### src/rtl/button_seq_pkg.sv
// Shared definitions for the button sequencer: FSM states, symbol geometry
// and the fixed symbol-to-button encoding.
package button_seq_pkg;

    typedef enum logic [1:0] {
        IDLE  = 2'd0,
        PRESS = 2'd1,
        GAP   = 2'd2,
        DONE  = 2'd3
    } state_t;

    localparam int NUM_SYMBOLS = 4;
    localparam int SYMBOL_W    = 2;
    localparam int BTN_W       = 3;

    // Fixed mapping from a 2-bit symbol to the button pattern the checker expects.
    function automatic logic [BTN_W-1:0] encode(input logic [SYMBOL_W-1:0] sym);
        logic [BTN_W-1:0] pattern;
        case (sym)
            2'b00:   pattern = 3'b001;
            2'b01:   pattern = 3'b010;
            2'b10:   pattern = 3'b100;
            default: pattern = 3'b011;
        endcase
        return pattern;
    endfunction

endpackage

### src/rtl/button_sequencer_latency_timer.sv
// Verdict latency timer: counts cycles from the final button release to the
// checker's first success/fail, saturating at all-ones.
// Only present when BUTTON_SEQUENCER_LATENCY_EN is defined.
`ifdef BUTTON_SEQUENCER_LATENCY_EN
module latency_timer (
    input  logic        clk,
    input  logic        rst,
    input  logic        i_arm,      // final release edge: clear and start counting
    input  logic        i_abort,    // new guess accepted: drop an open measurement
    input  logic        i_verdict,  // success || fail from the checker
    output logic [31:0] o_latency,
    output logic        o_valid
);

    logic        r_armed;
    logic [31:0] r_count;
    logic [31:0] r_latency;
    logic        r_valid;

    // Arm/count/stop; arming wins over a verdict seen on the release edge.
    always_ff @(posedge clk) begin
        if (rst) begin
            r_armed   <= 1'b0;
            r_count   <= '0;
            r_latency <= '0;
            r_valid   <= 1'b0;
        end else begin
            r_valid <= 1'b0;
            if (i_arm) begin
                r_armed <= 1'b1;
                r_count <= '0;
            end else if (r_armed) begin
                if (i_abort) begin
                    r_armed <= 1'b0;
                end else if (i_verdict) begin
                    r_latency <= r_count;
                    r_valid   <= 1'b1;
                    r_armed   <= 1'b0;
                end else if (r_count != 32'hFFFF_FFFF) begin
                    r_count <= r_count + 32'd1;
                end
            end
        end
    end

    assign o_latency = r_latency;
    assign o_valid   = r_valid;

endmodule
`endif

### src/rtl/button_sequencer.sv
// Button sequencer: sends an 8-bit guess as four timed presses on a 3-bit
// button bus, each press followed by an all-released gap.
// Optional macro BUTTON_SEQUENCER_LATENCY_EN adds the verdict latency timer.
module button_sequencer
    import button_seq_pkg::*;
#(
    parameter int unsigned CLK_FREQUENCY = 100_000_000,
    parameter int unsigned PRESS_US      = 2_000,
    parameter int unsigned GAP_US        = 2_000
) (
    input  logic        clk,
    input  logic        rst,
    input  logic        start,
    input  logic [7:0]  guess,
    output logic        ready,
    output logic [2:0]  btn,
    output logic        done,
    input  logic        success,
    input  logic        fail,
    output logic [31:0] latency,
    output logic        latency_valid
);

    localparam int unsigned PRESS_CYC = CLK_FREQUENCY / 1_000_000 * PRESS_US;
    localparam int unsigned GAP_CYC   = CLK_FREQUENCY / 1_000_000 * GAP_US;
    localparam int unsigned MAX_CYC   = (PRESS_CYC > GAP_CYC) ? PRESS_CYC : GAP_CYC;
    localparam int          CNT_W     = $clog2(MAX_CYC + 1);
    localparam int          IDX_W     = $clog2(NUM_SYMBOLS);
    localparam int          SHIFT_W   = NUM_SYMBOLS * SYMBOL_W;

    localparam logic [CNT_W-1:0] PRESS_LAST = CNT_W'(PRESS_CYC - 1);
    localparam logic [CNT_W-1:0] GAP_LAST   = CNT_W'(GAP_CYC - 1);
    localparam logic [IDX_W-1:0] IDX_LAST   = IDX_W'(NUM_SYMBOLS - 1);

    // A zero-length press or gap would make the counters wrap; refuse to build.
    generate
        if (PRESS_CYC == 0 || GAP_CYC == 0) begin : g_bad_timing
            $fatal(1, "button_sequencer: PRESS_CYC and GAP_CYC must be non-zero");
        end
    endgenerate

    state_t               r_state, w_state_next;
    logic [CNT_W-1:0]     r_cnt, w_cnt_next;
    logic [IDX_W-1:0]     r_idx, w_idx_next;
    logic [SHIFT_W-1:0]   r_shift, w_shift_next;
    logic [BTN_W-1:0]     r_btn, w_btn_next;
    logic                 r_done, w_done_next;
    logic                 w_accept;   // guess accepted this cycle
    logic                 w_arm;      // btn falls after the last press this cycle

    // State and datapath registers; reset drops the buttons immediately.
    always_ff @(posedge clk) begin
        if (rst) begin
            r_state <= IDLE;
            r_cnt   <= '0;
            r_idx   <= '0;
            r_shift <= '0;
            r_btn   <= '0;
            r_done  <= 1'b0;
        end else begin
            r_state <= w_state_next;
            r_cnt   <= w_cnt_next;
            r_idx   <= w_idx_next;
            r_shift <= w_shift_next;
            r_btn   <= w_btn_next;
            r_done  <= w_done_next;
        end
    end

    // Next-state and next-output logic for the press/gap sequence.
    always_comb begin
        w_state_next = r_state;
        w_cnt_next   = r_cnt;
        w_idx_next   = r_idx;
        w_shift_next = r_shift;
        w_btn_next   = r_btn;
        w_done_next  = 1'b0;
        w_accept     = 1'b0;
        w_arm        = 1'b0;
        case (r_state)
            IDLE: begin
                if (start) begin
                    // First symbol comes straight from the input so it is on
                    // the bus one cycle after acceptance.
                    w_accept     = 1'b1;
                    w_shift_next = guess;
                    w_idx_next   = '0;
                    w_cnt_next   = '0;
                    w_btn_next   = encode(guess[SHIFT_W-1 -: SYMBOL_W]);
                    w_state_next = PRESS;
                end
            end
            PRESS: begin
                if (r_cnt == PRESS_LAST) begin
                    w_cnt_next   = '0;
                    w_btn_next   = '0;
                    w_state_next = GAP;
                    w_arm        = (r_idx == IDX_LAST);
                end else begin
                    w_cnt_next = r_cnt + 1'b1;
                end
            end
            GAP: begin
                if (r_cnt == GAP_LAST) begin
                    w_cnt_next = '0;
                    if (r_idx != IDX_LAST) begin
                        w_idx_next   = r_idx + 1'b1;
                        w_shift_next = r_shift << SYMBOL_W;
                        w_btn_next   = encode(r_shift[SHIFT_W-SYMBOL_W-1 -: SYMBOL_W]);
                        w_state_next = PRESS;
                    end else begin
                        w_done_next  = 1'b1;
                        w_state_next = DONE;
                    end
                end else begin
                    w_cnt_next = r_cnt + 1'b1;
                end
            end
            default: begin
                w_state_next = IDLE;
            end
        endcase
    end

    assign ready = (r_state == IDLE);
    assign btn   = r_btn;
    assign done  = r_done;

`ifdef BUTTON_SEQUENCER_LATENCY_EN
    latency_timer u_latency_timer (
        .clk       (clk),
        .rst       (rst),
        .i_arm     (w_arm),
        .i_abort   (w_accept),
        .i_verdict (success | fail),
        .o_latency (latency),
        .o_valid   (latency_valid)
    );
`else
    logic w_unused_verdict;
    assign w_unused_verdict = success ^ fail ^ w_arm ^ w_accept;
    assign latency          = '0;
    assign latency_valid    = 1'b0;
`endif

endmodule
### config.mk
export PLATFORM = ihp-sg13g2
export DESIGN_NAME = button_sequencer
export DESIGN_NICKNAME = d
export VERILOG_FILES = /design/src/rtl/button_seq_pkg.sv /design/src/rtl/button_sequencer_latency_timer.sv /design/src/rtl/button_sequencer.sv
export SDC_FILE = /design/constraint.sdc
export NUM_CORES = 1
export LEC_CHECK = 0
export ABC_AREA = 1
export ABC_CLOCK_PERIOD_IN_PS = 2900
export BUFFER_PORTS_ARGS = -buffer_cell sg13g2_buf_4
export CAP_MARGIN = 5
export CORE_MARGIN = 30
export CORE_UTILIZATION = 40
export CTS_CLUSTER_DIAMETER = 30
export CTS_CLUSTER_SIZE = 6
export DETAILED_ROUTE_END_ITERATION = 12
export SLEW_MARGIN = 20
export SYNTH_ARGS = -nofsm -noshare
export SYNTH_HDL_FRONTEND = slang
export SYNTH_SLANG_ARGS = --single-unit
export TNS_END_PERCENT = 100
### constraint.sdc
create_clock -name clk -period 2.9 [get_ports clk]
set_input_delay 0.29 -clock clk [delete_from_list [all_inputs] [get_ports clk]]
set_output_delay 0.29 -clock clk [all_outputs]
set_load 0.02 [all_outputs]
======== After elaboration in Yosys (flattened, before gate mapping) ========
Index checks and enable logic that the tools add are counted.
storage, ports and cells
  flip-flop bits (word level) ............. 32
operators by class
  $add $sub $neg .......................... 2
  equality and inequality tests ........... 12
  multiplexer cells ....................... 24
  bitwise operators ....................... 2
  reduce and logical (&&, ||, !) cells .... 12
operator list
  operator               number
  $mux 18                2
  $pmux 18 s2            1
  $pmux 3 s3             3
  $add 18x1->18 const B  1
  $eq 18x18->1 const B   1
  $mux 6                 3
  $mux 2                 7
  $mux 3                 4
  $pmux 6 s2             1
  $ne 2x2->1 const B     5
  $eq 2x1->1 const B     3
  $eq 2x2->1 const B     3
  $logic_not 2->1        3
  $pmux 2 s3             1
  $reduce_and 5->1       1
  $pmux 2 s2             1
  $reduce_and 4->1       1
  $reduce_bool 2->1      2
  $reduce_and 3->1       1
  $reduce_bool 3->1      1
  $reduce_or 3->1        1
  $add 2x1->2 const B    1
  $not 1->1              2
  $reduce_and 2->1       1
  2 further kinds        2

======== Logic depth before layout (Yosys ltp) ========
Gate-level depths: netlist of run 1.
  depth in word-level cells ............... 5
  gate-level depth with buffers ........... 14

======== Least setup slack after synthesis of run 1 ========
No wires, ideal clock.
  path kind ............................... register to register
  start ................................... reg r_cnt[1]
  end ..................................... reg r_cnt[17]
  arrival ................................. 1.136 ns
  slack ................................... 1.638 ns
  stages on the path, launching flop included .. 11
  buffers on the path ..................... 0
  clock period less this slack ............ 1.262 ns
  cell sequence ........................... dfrbpq_1 -> nand2_2 -> nor2_2 -> nand3_1 -> nor3_2 -> nand4_1 -> nor3_2 -> nand3_1 -> nand2_1 -> nand3_1 -> a21oi_1
between the ends
  word-level cells in the longest chain between the ends .. 3
  elaborated cells on any way between the ends .. 4
  those cells by class .................... 1 x add/sub; 1 x eq/ne; 2 x mux
RTL lines
  what                                           line                                             text
  start, declared                                button_sequencer.sv:43                           logic [CNT_W-1:0] r_cnt, w_cnt_next;
  start signal, assigned                         button_sequencer.sv:62                           r_cnt <= w_cnt_next;
  $add 18x1->18 or $eq 18x18->1 (tied branches)  -
  $mux 18 (*)                                    button_sequencer.sv:94, button_sequencer.sv:104
  $pmux 18 s2 (*)                                button_sequencer.sv:80                           case (r_state)
Mark *: on every way between the ends. The rest lies on a longest branch, timed or not.
A chain may end at the register's enable or synchronous reset.

======== Worst setup path in the final report of run 1 ========
  start ................................... reg r_state[0]
  end ..................................... reg r_cnt[5]
between the ends
  word-level cells in the longest chain between the ends .. 4
  elaborated cells on any way between the ends .. 8
  those cells by class .................... 3 x eq/ne; 1 x mux; 4 x reduce/logical
RTL lines
  what                                      line                    text
  start, declared                           button_sequencer.sv:42  state_t r_state, w_state_next;
  start signal, assigned                    button_sequencer.sv:61  r_state <= w_state_next;
  $eq 2x2->1 or $eq 2x1->1 (tied branches)  button_sequencer.sv:80
  $reduce_or 2->1 (no line)                 -
  $reduce_bool 2->1 (no line)               -
  $reduce_and 2->1 (no line)                -
Several ways; a longest one is shown, not always the timed one.

==> summary.txt, run 1 <==
Gr usage total -> 3.725%
H-Tree Depth -> 3
First-pass DRT Iterations -> 4
CTS buffer count -> 9
Routed wl Metal3 -> 2.609 mm
Seq/Total Area, Yosys -> 46.83%
Max clock buf depth -> 2
Total Routed Length -> 6.123 mm
MaxCap Viol Count -> 0
Clock insertion delay at the later pin of the skew report -> 0.22 ns
Seq cells post-synth -> 32
Diodes inserted -> 0
Tmin final -> 1.565 ns
I/O Pins -> 51
Setup repair after global routing missed its margin -> no
First-pass GRT wire length -> 9.417 mm
Clock Sinks -> 32
Comb power frac -> 11.8%
Die span in y -> 151.5 µm
Clock network power share -> 22.3%
Switching pwr -> 0.1896 mW
Dpl cells -> 296
Hold WS -> 0.2565 ns
Tcrit/Tclk final -> 53.97%
Outcome -> complete, no violations
# Taps -> 0
CTS clock-pin slew for the worst setup and hold paths -> 0.04 ns
Antenna Violating Nets Remaining -> 0
PortBufs -> 15
Max Clock Freq -> 0.6389 GHz
Routed vias -> 1491
Vias in the first global route -> 1516
Synthesized instance count -> 249
Syn Std Cell Area -> 3348 µm²
Hpwl dp -> 5.112 mm
Top FF cell, synth -> dfrbpq_1
Hold_buf cts -> 0
Placer Congestion -> 0.5049
CTS resizes -> 0
Worst endpoint required time -> 2.99 ns
Largest net degree at the start of global routing -> 9
Antenna violations before repair -> 0
Hold path endpoint -> r_shift[1]
Share of layout cells above drive strength 1 -> 11.15%
Final Hold Viols -> 0
Non-Filler Instances -> 305
Reg2Reg Setup Slack -> 1.33 ns
Reg2Reg Depth -> 9
Fin Setup TNS -> 0 ns
Routed Metal2 length -> 3.384 mm
Rows -> 24
Switching Share -> 19.74%
Synth Area per Inst -> 13.44 µm²
Fin Clk Skew -> 0.005483 ns
Synthesis-to-finish area growth -> 16.80%
Worst Hold Class -> in -> reg
Hold wc startpoint -> guess[1]
Die area -> 22950 µm²
Root Driver -> buf_4
Die X -> 151.5 µm
WL Metal4 -> 125 µm
WL per Instance -> 20.08 µm
Max-fanout violation count -> 0
Pins Over Slew Limit -> 0
Starting Density -> 40.46%
Synth warn -> 1
GRT overflow -> 0
DRC -> 0
Worst vdd ir -> 2.064 mV
CTS tree -> built
Core area -> 8274 µm²
Start of the worst register-to-register path -> r_state[0]
Worst Tran Pin Value -> 0.2476 ns
CP endpoint kind -> register
# Post-CTS Setup Buffers -> 0
Relative slew slack -> 90.12%
Internal -> 0.7705 mW
CP Class -> reg -> reg
DRT iter0 DRCs -> 67
Lkg Pwr -> 280.5 nW
WP data arrival -> 1.65 ns
CP Max Fanout -> 6
Sequential Power Share -> 65.9%
Pwr Density -> 245.6 nW/µm²
Hold depth -> 3
Synth cell types -> 28
Fin nets -> 320
Vias/cell -> 4.889
Startpoint class of the critical path -> register
R2r endpoint -> r_cnt[5]
Final setup fails -> 0
kinds of logic (layout without fill, tap and decap cells):
logic type,Yosys count,count (layout),synth area share [%]
and+or+nand+nor,94,94,23.63
buffers and inverters,71,64,14.36
AOI/OAI and AO/OA,49,49,14.30
DFF,32,32,46.83
other,2,65,0.4336
xor gates and xnor gates,1,1,0.4336
cell usage after synthesis, drive strengths merged (2+ instances only):
| master | n | area (µm²) |
|---|---|---|
| and2 | 2 | 18.14 |
| a221oi | 3 | 43.55 |
| nand4 | 3 | 32.66 |
| inv | 33 | 186.9 |
| nand3 | 9 | 81.65 |
| nand2 | 23 | 174.2 |
| buf | 38 | 293.9 |
| a22oi | 5 | 54.24 |
| nor4 | 3 | 32.66 |
| dfrbpq | 32 | 1568 |
| nor2 | 35 | 264.9 |
| a21oi | 31 | 286.7 |
| o21ai | 9 | 81.65 |
| nand2b | 3 | 27.22 |
| nor3 | 9 | 96.16 |
| nor2b | 7 | 63.50 |
worst max path at each step:
stage / start / endpoint / slack (ns) / cells past startpoint
detailed placement: r_state[0] / r_cnt[5] / 1.34 / 9
CTS: r_state[0] / r_cnt[5] / 1.32 / 9
finish: r_state[0] / r_cnt[5] / 1.33 / 9
global route: r_cnt[1] / r_shift[0] / 1.15 / 13
global placement: r_state[0] / r_cnt[5] / 1.33 / 9
floorplan: r_cnt[1] / r_cnt[17] / 1.64 / 10
per-stage QoR:
stage | instance area [µm²] | setup slack [ns] | power, mW | utilization (%)
final | 3910 | 1.335 | 0.9603 | 47.26
after CTS | 3910 | 1.317 | 0.9639 | 47.26
after floorplan | 3805 | 1.638 | 0.7295 | -
after global routing | 3910 | 1.153 | 0.9971 | 47.26
after global placement | 3779 | 1.329 | 0.7489 | 45.68
after detailed placement | 3779 | 1.335 | 0.7496 | 45.68
power groups by stage:
stage | combinational, mW | clock (mW) | sequential (mW)
global route | 0.127 | 0.235 | 0.634
floorplan | 0.0907 | 0 | 0.639
finish | 0.113 | 0.214 | 0.633
CTS | 0.111 | 0.220 | 0.633
detailed placement | 0.110 | 0 | 0.639
global placement | 0.110 | 0 | 0.639
flip-flops by register name (all words and copies together), names as in the netlist:
register,cells
r_shift,6
r_cnt,18
r_state,2
btn,3
r_idx,2
done,1
critical path, cell delays in order, from the launching register on:
cell	delay [ns]
dfrbpq_1	0.23
nor2_2	0.10
inv_1	0.05
nand2_1	0.10
inv_2	0.10
a21oi_1	0.20
nor2_1	0.14
nor2_1	0.24
inv_1	0.15
nor3_1	0.12
cells in the final DEF, fill, tap and decap left out, drive strengths merged:
master | netlist | routed
a21o | 1 | 1
a21oi | 31 | 31
a221oi | 3 | 3
a22oi | 5 | 5
and2 | 2 | 2
buf | 38 | 31
dfrbpq | 32 | 32
inv | 33 | 33
nand2 | 23 | 23
nand2b | 3 | 3
nand3 | 9 | 9
nand4 | 3 | 3
nor2 | 35 | 35
nor2b | 7 | 7
nor3 | 9 | 9
nor4 | 3 | 3
o21ai | 9 | 9
tiehi | 1 | 32
tielo | 1 | 33
xnor2 | 1 | 1
layout make-up:
| class | instances | area (µm²) |
|---|---|---|
| multi-input combinational | 144 | 1285 |
| timing repair buffer | 22 | 268.5 |
| tie | 65 | 471.7 |
| sequential | 32 | 1568 |
| inverter | 33 | 186.9 |
| fill | 522 | 4364 |
| clock buffer | 9 | 130.6 |
metal layers:
layer | global-route usage, % | vias up | part of all wire (%)
Metal1 | - | 850 | -
Metal2 | 9.719 | 618 | 55
Metal3 | 5.649 | 21 | 43
Metal4 | 0 | 2 | 2.0
Metal5 | 0 | - | 0.033
No activity file was read; power rests on OpenSTA's default activity.
==> inputs of run 2 (changes only) <==
ABC_CLOCK_PERIOD_IN_PS = 1280   (was 2900)
PLACE_DENSITY = 0.65   (was default)
clock period = 1.28 ns   (was 2.9 ns; I/O delays follow)
==> run 2 against run 1 <==
The run now ends with setup timing unresolved; global-route usage grew 0.39 points; worst setup slack lost 1.4 ns; cell count grew 14%; count of clock-buffer cells in the layout is the same; wire length grew 12%; clock power grew 130%; clock skew is essentially flat; register-to-register slack lost 1.4 ns; cell area grew 12%; critical path depth grew 2.
==> summary.txt, run 2 (same netlist as run 1, synthesis figures left out) <==
Tmin final -> 1.318 ns (-0.2471 ns)
PortBufs -> 15 (unchanged)
DRT iter0 DRCs -> 86 (+28%)
Pins Over Slew Limit -> 0 (unchanged)
Setup repair after global routing missed its margin -> yes
Core area -> 8274 µm² (unchanged)
MaxCap Viol Count -> 0 (unchanged)
Reg2Reg Depth -> 11 (+2)
Reg2Reg Setup Slack -> -0.04 ns (-1.37 ns)
Synthesis-to-finish area growth -> 30.46%
Lkg Pwr -> 257.7 nW (-8.1%)
Clock insertion delay at the later pin of the skew report -> 0.22 ns (about the same)
Worst Tran Pin Value -> 0.1898 ns (-0.05781 ns)
I/O Pins -> 51 (unchanged)
Placement Cell Area -> 4035 µm² (+6.8%)
Relative slew slack -> 92.43% (+2.3 points)
Hold path endpoint -> r_cnt[14]
Routed vias -> 1679 (+13%)
Vias/cell -> 4.825 (-1.3%)
WL per Instance -> 19.67 µm (-2.0%)
Die area -> 22950 µm² (unchanged)
Max reg flops -> 18 (unchanged)
Final Hold Viols -> 0 (unchanged)
Antenna Violating Nets Remaining -> 0 (unchanged)
Hold wc startpoint -> rst
Final setup margin -> -0.03806 ns (-1.373 ns)
Root Driver -> buf_4
Die span in y -> 151.5 µm (unchanged)
Hold depth -> 2 (-1)
Failing checks -> setup timing
Starting Density -> 40.46% (unchanged)
Placer Congestion -> 0.5080 (+0.61%)
Antenna violations before repair -> 0 (unchanged)
Number of buffer and inverter stages on the critical path -> 2 (-1)
Register with the most flip-flops -> r_cnt
Fin Setup TNS -> -0.1231 ns (-0.1231 ns)
Clock Sinks -> 32 (unchanged)
Tcrit/Tclk final -> 103.0% (+49 points)
Gr usage total -> 4.115% (+0.39 points)
CTS clock-pin slew for the worst setup and hold paths -> 0.04 ns (about the same)
H-Tree Depth -> 3 (unchanged)
Crit path max-delay cell type -> dfrbpq_1
Slowest stage delay, CP -> 0.19 ns (-0.05 ns)
Fin Clk Skew -> 0.005575 ns (+0.00009176 ns)
Final setup fails -> 8 (+8)
DRC -> 0 (unchanged)
Most frequent cells in the layout -> buf_1, tielo, tiehi, dfrbpq_1, inv_1
Worst endpoint required time -> 1.38 ns (-1.61 ns)
CP Class -> reg -> reg
GRT overflow -> 0 (unchanged)
Startpoint class of the critical path -> register
Max clock buf depth -> 2 (unchanged)
Max Clock Freq -> 0.7587 GHz (+19%)
First-pass GRT wire length -> 10.43 mm (+11%)
Fin nets -> 363 (+13%)
Rows -> 24 (unchanged)
R2r endpoint -> r_cnt[15]
Worst path cell trace -> nand2_2, nor2_2, nand3_1, nor3_2, nand4_1, nor3_2, buf_1, inv_2, nand2b_1, nand3_1, a21oi_1
CTS tree -> built
Worst Hold Class -> in -> reg
Hpwl dp -> 5.498 mm (+7.6%)
Commonest non-fill, non-tap cell in the layout -> buf_1
Die X -> 151.5 µm (unchanged)
Final Cell Area -> 4367 µm² (+12%)
CP Max Fanout -> 4 (-2)
Share of layout cells above drive strength 1 -> 20.11% (+9.0 points)
Vias in the first global route -> 1716 (+13%)
Start of the worst register-to-register path -> r_cnt[0]
# Taps -> 0 (unchanged)
Worst Setup Slack post-DPL -> -0.07364 ns (-1.409 ns)
CTS buffer count -> 9 (unchanged)
Total Routed Length -> 6.846 mm (+12%)
Largest net degree at the start of global routing -> 9 (unchanged)
Pwr Density -> 515.4 nW/µm² (+110%)
Outcome -> finished with violations
WP data arrival -> 1.42 ns (-0.23 ns)
Cell family with most CP delay -> simple AND/OR/NAND/NOR gates
Max-fanout violation count -> 0 (unchanged)
First-pass DRT Iterations -> 4 (unchanged)
Diodes inserted -> 0 (unchanged)
Worst vdd ir -> 3.874 mV (+88%)
CP endpoint kind -> register
==> run 2: changes by cell type in the layout (fill, tap and decap cells not counted), sizes merged <==
cell / change
buf: +43
==> run 2: worst register-to-register path: cells and delay by family, from the launching register on <==
| family | cells | stage delay [ns] |
|---|---|---|
| flip-flops | 1 | 0.19 |
| AO/OA/AOI/OAI | 1 | 0.08 |
| AND/OR/NAND/NOR | 8 | 0.79 |
| buffers and inverters | 2 | 0.14 |
==> run 2: cell type report <==
class                      instances  area (µm²)
fill                             502        3906
tie                               65       471.7
inverter                          33       194.1
sequential                        32        1569
timing repair buffer              65       627.8
multi-input combinational        144        1373
clock buffer                       9       130.6
==> run 2: power by group <==
group          total (mW)  internal (mW)  switching (mW)
Combinational       0.335          0.128           0.207
Clock               0.484          0.256           0.227
Sequential           1.43           1.41          0.0189
Total                2.25           1.80           0.453
==> run 2: per-stage QoR <==
| step | util (%) | std cells | total power [mW] | hold slack [ns] |
|---|---|---|---|---|
| 3_3_place_gp | 48.77 | 329 | 1.730 | 0.2767 |
| 2_1_floorplan | - | 312 | 1.653 | 0.2494 |
| 3_5_place_dp | 48.77 | 329 | 1.734 | 0.2773 |
| 6_report | 52.79 | 348 | 2.251 | 0.05691 |
| 5_1_grt | 52.79 | 348 | 2.345 | 0.04823 |
| 4_1_cts | 51.71 | 349 | 2.230 | 0.05354 |
==> run 2: worst max-delay path by stage <==
stage,cells after the start,from,to
2_1_floorplan,10,r_cnt[1],r_cnt[17]
3_3_place_gp,14,r_cnt[1],btn[0]
3_5_place_dp,14,r_cnt[1],btn[2]
4_1_cts,11,r_cnt[1],r_cnt[15]
5_1_grt,11,r_cnt[1],r_cnt[15]
6_report,11,r_cnt[0],r_cnt[15]
==> run 2: layer usage <==
metal / vias to the layer above / GRT usage (%) / routed length (µm)
Metal1: 938 / - / -
Metal2: 733 / 11.00 / 3930
Metal3: 8 / 6.037 / 2867
Metal4: 0 / 0 / 48
Metal5: - / 0 / 0
==> run 2: repair_timing <==
action / CTS / global route
resized for setup: 10 / 25
hold buffers: 0 / 0
pin swaps: 4 / 10
setup buffers: 11 / 3
setup endpoints to repair: 15 / 24
==> inputs of run 3 (changes only) <==
CTS_BUF_LIST = sg13g2_buf_8   (was default)
==> run 3 against run 2 <==
The flow still finishes with violations (setup timing); clock power increased by 61%; worst hold slack improved by 0.058 ns; cell count unchanged; register-to-register slack got worse by 0.03 ns; global-route usage about the same; total power increased by 13%; count of clock-buffer cells in the layout unchanged; worst setup slack got worse by 0.031 ns; cell area increased by 1.8%; fmax decreased by 2.3%; flip-flop and latch count unchanged; wire length decreased by 0.58%.
==> summary.txt, run 3 (same netlist as run 1, synthesis figures left out) <==
Outcome -> finished with violations
# fillers -> 493 (-1.8%)
Hold depth -> 2 (unchanged)
MaxCap Viol Count -> 0 (unchanged)
DRC -> 0 (unchanged)
WP data arrival -> 1.39 ns (-0.03 ns)
Vias in the first global route -> 1712 (-0.23%)
Final setup fails -> 9 (+1)
Placer Congestion -> 0.5080 (unchanged)
# Taps -> 0 (unchanged)
Routed vias -> 1664 (-0.89%)
Total Routed Length -> 6.806 mm (-0.58%)
WL per Instance -> 19.56 µm (-0.58%)
Routed wl Metal3 -> 2.780 mm (-3.0%)
Die span in y -> 151.5 µm (unchanged)
GRT overflow -> 0 (unchanged)
H-Tree Depth -> 3 (unchanged)
Root Driver -> buf_8
Cell family with most CP delay -> simple AND/OR/NAND/NOR gates
Core area -> 8274 µm² (unchanged)
Failing checks -> setup timing
Tot Pwr -> 2.551 mW (+13%)
Dpl cells -> 329 (unchanged)
Fin nets -> 363 (unchanged)
Setup repair after global routing missed its margin -> yes
Worst endpoint required time -> 1.32 ns (-0.06 ns)
Antenna Violating Nets Remaining -> 0 (unchanged)
Startpoint class of the critical path -> register
Crit path max-delay cell type -> dfrbpq_2
Pins Over Slew Limit -> 0 (unchanged)
Vias/cell -> 4.782 (-0.89%)
Clock Sinks -> 32 (unchanged)
Tmin final -> 1.349 ns (+0.03060 ns)
Diodes inserted -> 0 (unchanged)
DRT iter0 DRCs -> 91 (+5.8%)
Synthesis-to-finish area growth -> 32.85%
Register with the most flip-flops -> r_cnt
PortBufs -> 15 (unchanged)
Commonest non-fill, non-tap cell in the layout -> buf_1
Lkg Pwr -> 256.1 nW (-0.61%)
Gr usage total -> 4.093% (-0.021 points)
Antenna violations before repair -> 0 (unchanged)
Die X -> 151.5 µm (unchanged)
CTS buffer count -> 9 (unchanged)
Rows -> 24 (unchanged)
Relative slew slack -> 92.36% (about the same)
Non-Filler Instances -> 348 (unchanged)
Worst vdd ir -> 9.116 mV (+140%)
Hpwl dp -> 5.498 mm (unchanged)
Max reg flops -> 18 (unchanged)
Tcrit/Tclk final -> 105.4% (+2.4 points)
Max clock buf depth -> 2 (unchanged)
CP Max Fanout -> 8 (+4)
Routed Metal2 length -> 3.853 mm (-2.0%)
CTS clock-pin slew for the worst setup and hold paths -> 0.02 ns (-0.02 ns)
Reg2Reg Setup Slack -> -0.07 ns (-0.03 ns)
Clock insertion delay at the later pin of the skew report -> 0.17 ns (-0.05 ns)
Die area -> 22950 µm² (unchanged)
Number of buffer and inverter stages on the critical path -> 5 (+3)
Slowest stage delay, CP -> 0.18 ns (about the same)
First-pass GRT wire length -> 10.43 mm (about the same)
Share of layout cells above drive strength 1 -> 20.11% (unchanged)
Final setup margin -> -0.06866 ns (-0.03060 ns)
Crit path depth -> 15 (+4)
Fin Clk Skew -> 0.002422 ns (-0.003153 ns)
Worst Hold Class -> in -> reg
Max-fanout violation count -> 0 (unchanged)
WL Metal4 -> 172 µm (+260%)
Reg2Reg Depth -> 15 (+4)
Pwr Density -> 573.5 nW/µm² (+11%)
Most frequent cells in the layout -> buf_1, tielo, tiehi, dfrbpq_1, inv_1
First-pass DRT Iterations -> 4 (unchanged)
Max Clock Freq -> 0.7415 GHz (-2.3%)
I/O Pins -> 51 (unchanged)
CTS tree -> built
Worst Tran Pin Value -> 0.1916 ns (+0.001784 ns)
Hold WS -> 0.1153 ns (+0.05835 ns)
Final Hold Viols -> 0 (unchanged)
Starting Density -> 40.46% (unchanged)
Largest net degree at the start of global routing -> 9 (unchanged)
Worst path cell trace -> nand2_2, nor2_2, buf_1, nand2_2, nor2_2, inv_2, nor2_2, nand3_1, buf_2, nor2_2, a21oi_2, inv_4, buf_8, o21ai_1, a21oi_1
Critical Path Most Common Cell -> nor2_2
CP Class -> reg -> reg
CP endpoint kind -> register
Hold_buf cts -> 0 (unchanged)
## run 3: cell count changes in the layout (fill, tap and decap cells not counted)
| cell | before | now |
|---|---|---|
| a21oi_1 | 26 | 27 |
| a21oi_2 | 5 | 4 |
| buf_4 | 24 | 15 |
| buf_8 | 2 | 11 |
| dfrbpq_1 | 31 | 30 |
| dfrbpq_2 | 1 | 2 |
| inv_1 | 27 | 28 |
| inv_2 | 5 | 4 |
| nand2_1 | 19 | 18 |
| nand2_2 | 4 | 5 |
## run 3: path summary, 6_finish.rpt
kind	start	endpoint
min	rst	r_cnt[14]
max reg2reg	r_cnt[1]	r_shift[5]
max	r_cnt[1]	r_shift[5]
min reg2reg	r_idx[1]	r_idx[1]
## run 3: stage by stage
step / setup slack, ns / TNS, ns / area, µm² / utilization, %
detailed placement: -0.07364 / -0.5518 / 4035 / 48.77
global route: -0.1703 / -1.991 / 4447 / 53.75
floorplan: 0.01782 / 0 / 3805 / -
CTS: -0.03613 / -0.1008 / 4326 / 52.28
finish: -0.06866 / -0.3017 / 4447 / 53.75
global placement: -0.04161 / -0.3073 / 4035 / 48.77
## run 3: cell type report
class	instances	area, µm²	share of cell area, %
Timing Repair Buffer	65	627.8	14.12
Inverter	33	192.3	4.325
Sequential cell	32	1571	35.33
Clock buffer	9	212.3	4.774
Tie cell	65	471.7	10.61
Multi-Input combinational cell	144	1372	30.84
## run 3: per-layer routing
| layer | track usage (%) | part of all wire [%] | vias up |
|---|---|---|---|
| Metal1 | - | - | 937 |
| Metal2 | 10.94 | 57 | 701 |
| Metal5 | 0 | 0 | - |
| Metal3 | 5.977 | 41 | 26 |
| Metal4 | 0.03872 | 2.5 | 0 |
## run 3: what timing repair did
| item | in CTS | in global routing |
|---|---|---|
| setup endpoints to repair | 15 | 25 |
| setup buffers | 8 | 7 |
| hold endpoints to repair | 0 | 0 |
| pin swaps | 3 | 8 |
| gates resized for setup | 6 | 29 |
## run 3: power by group
group	switching, mW	internal, mW
combinational	0.204	0.128
sequential	0.0190	1.42
clock	0.267	0.514
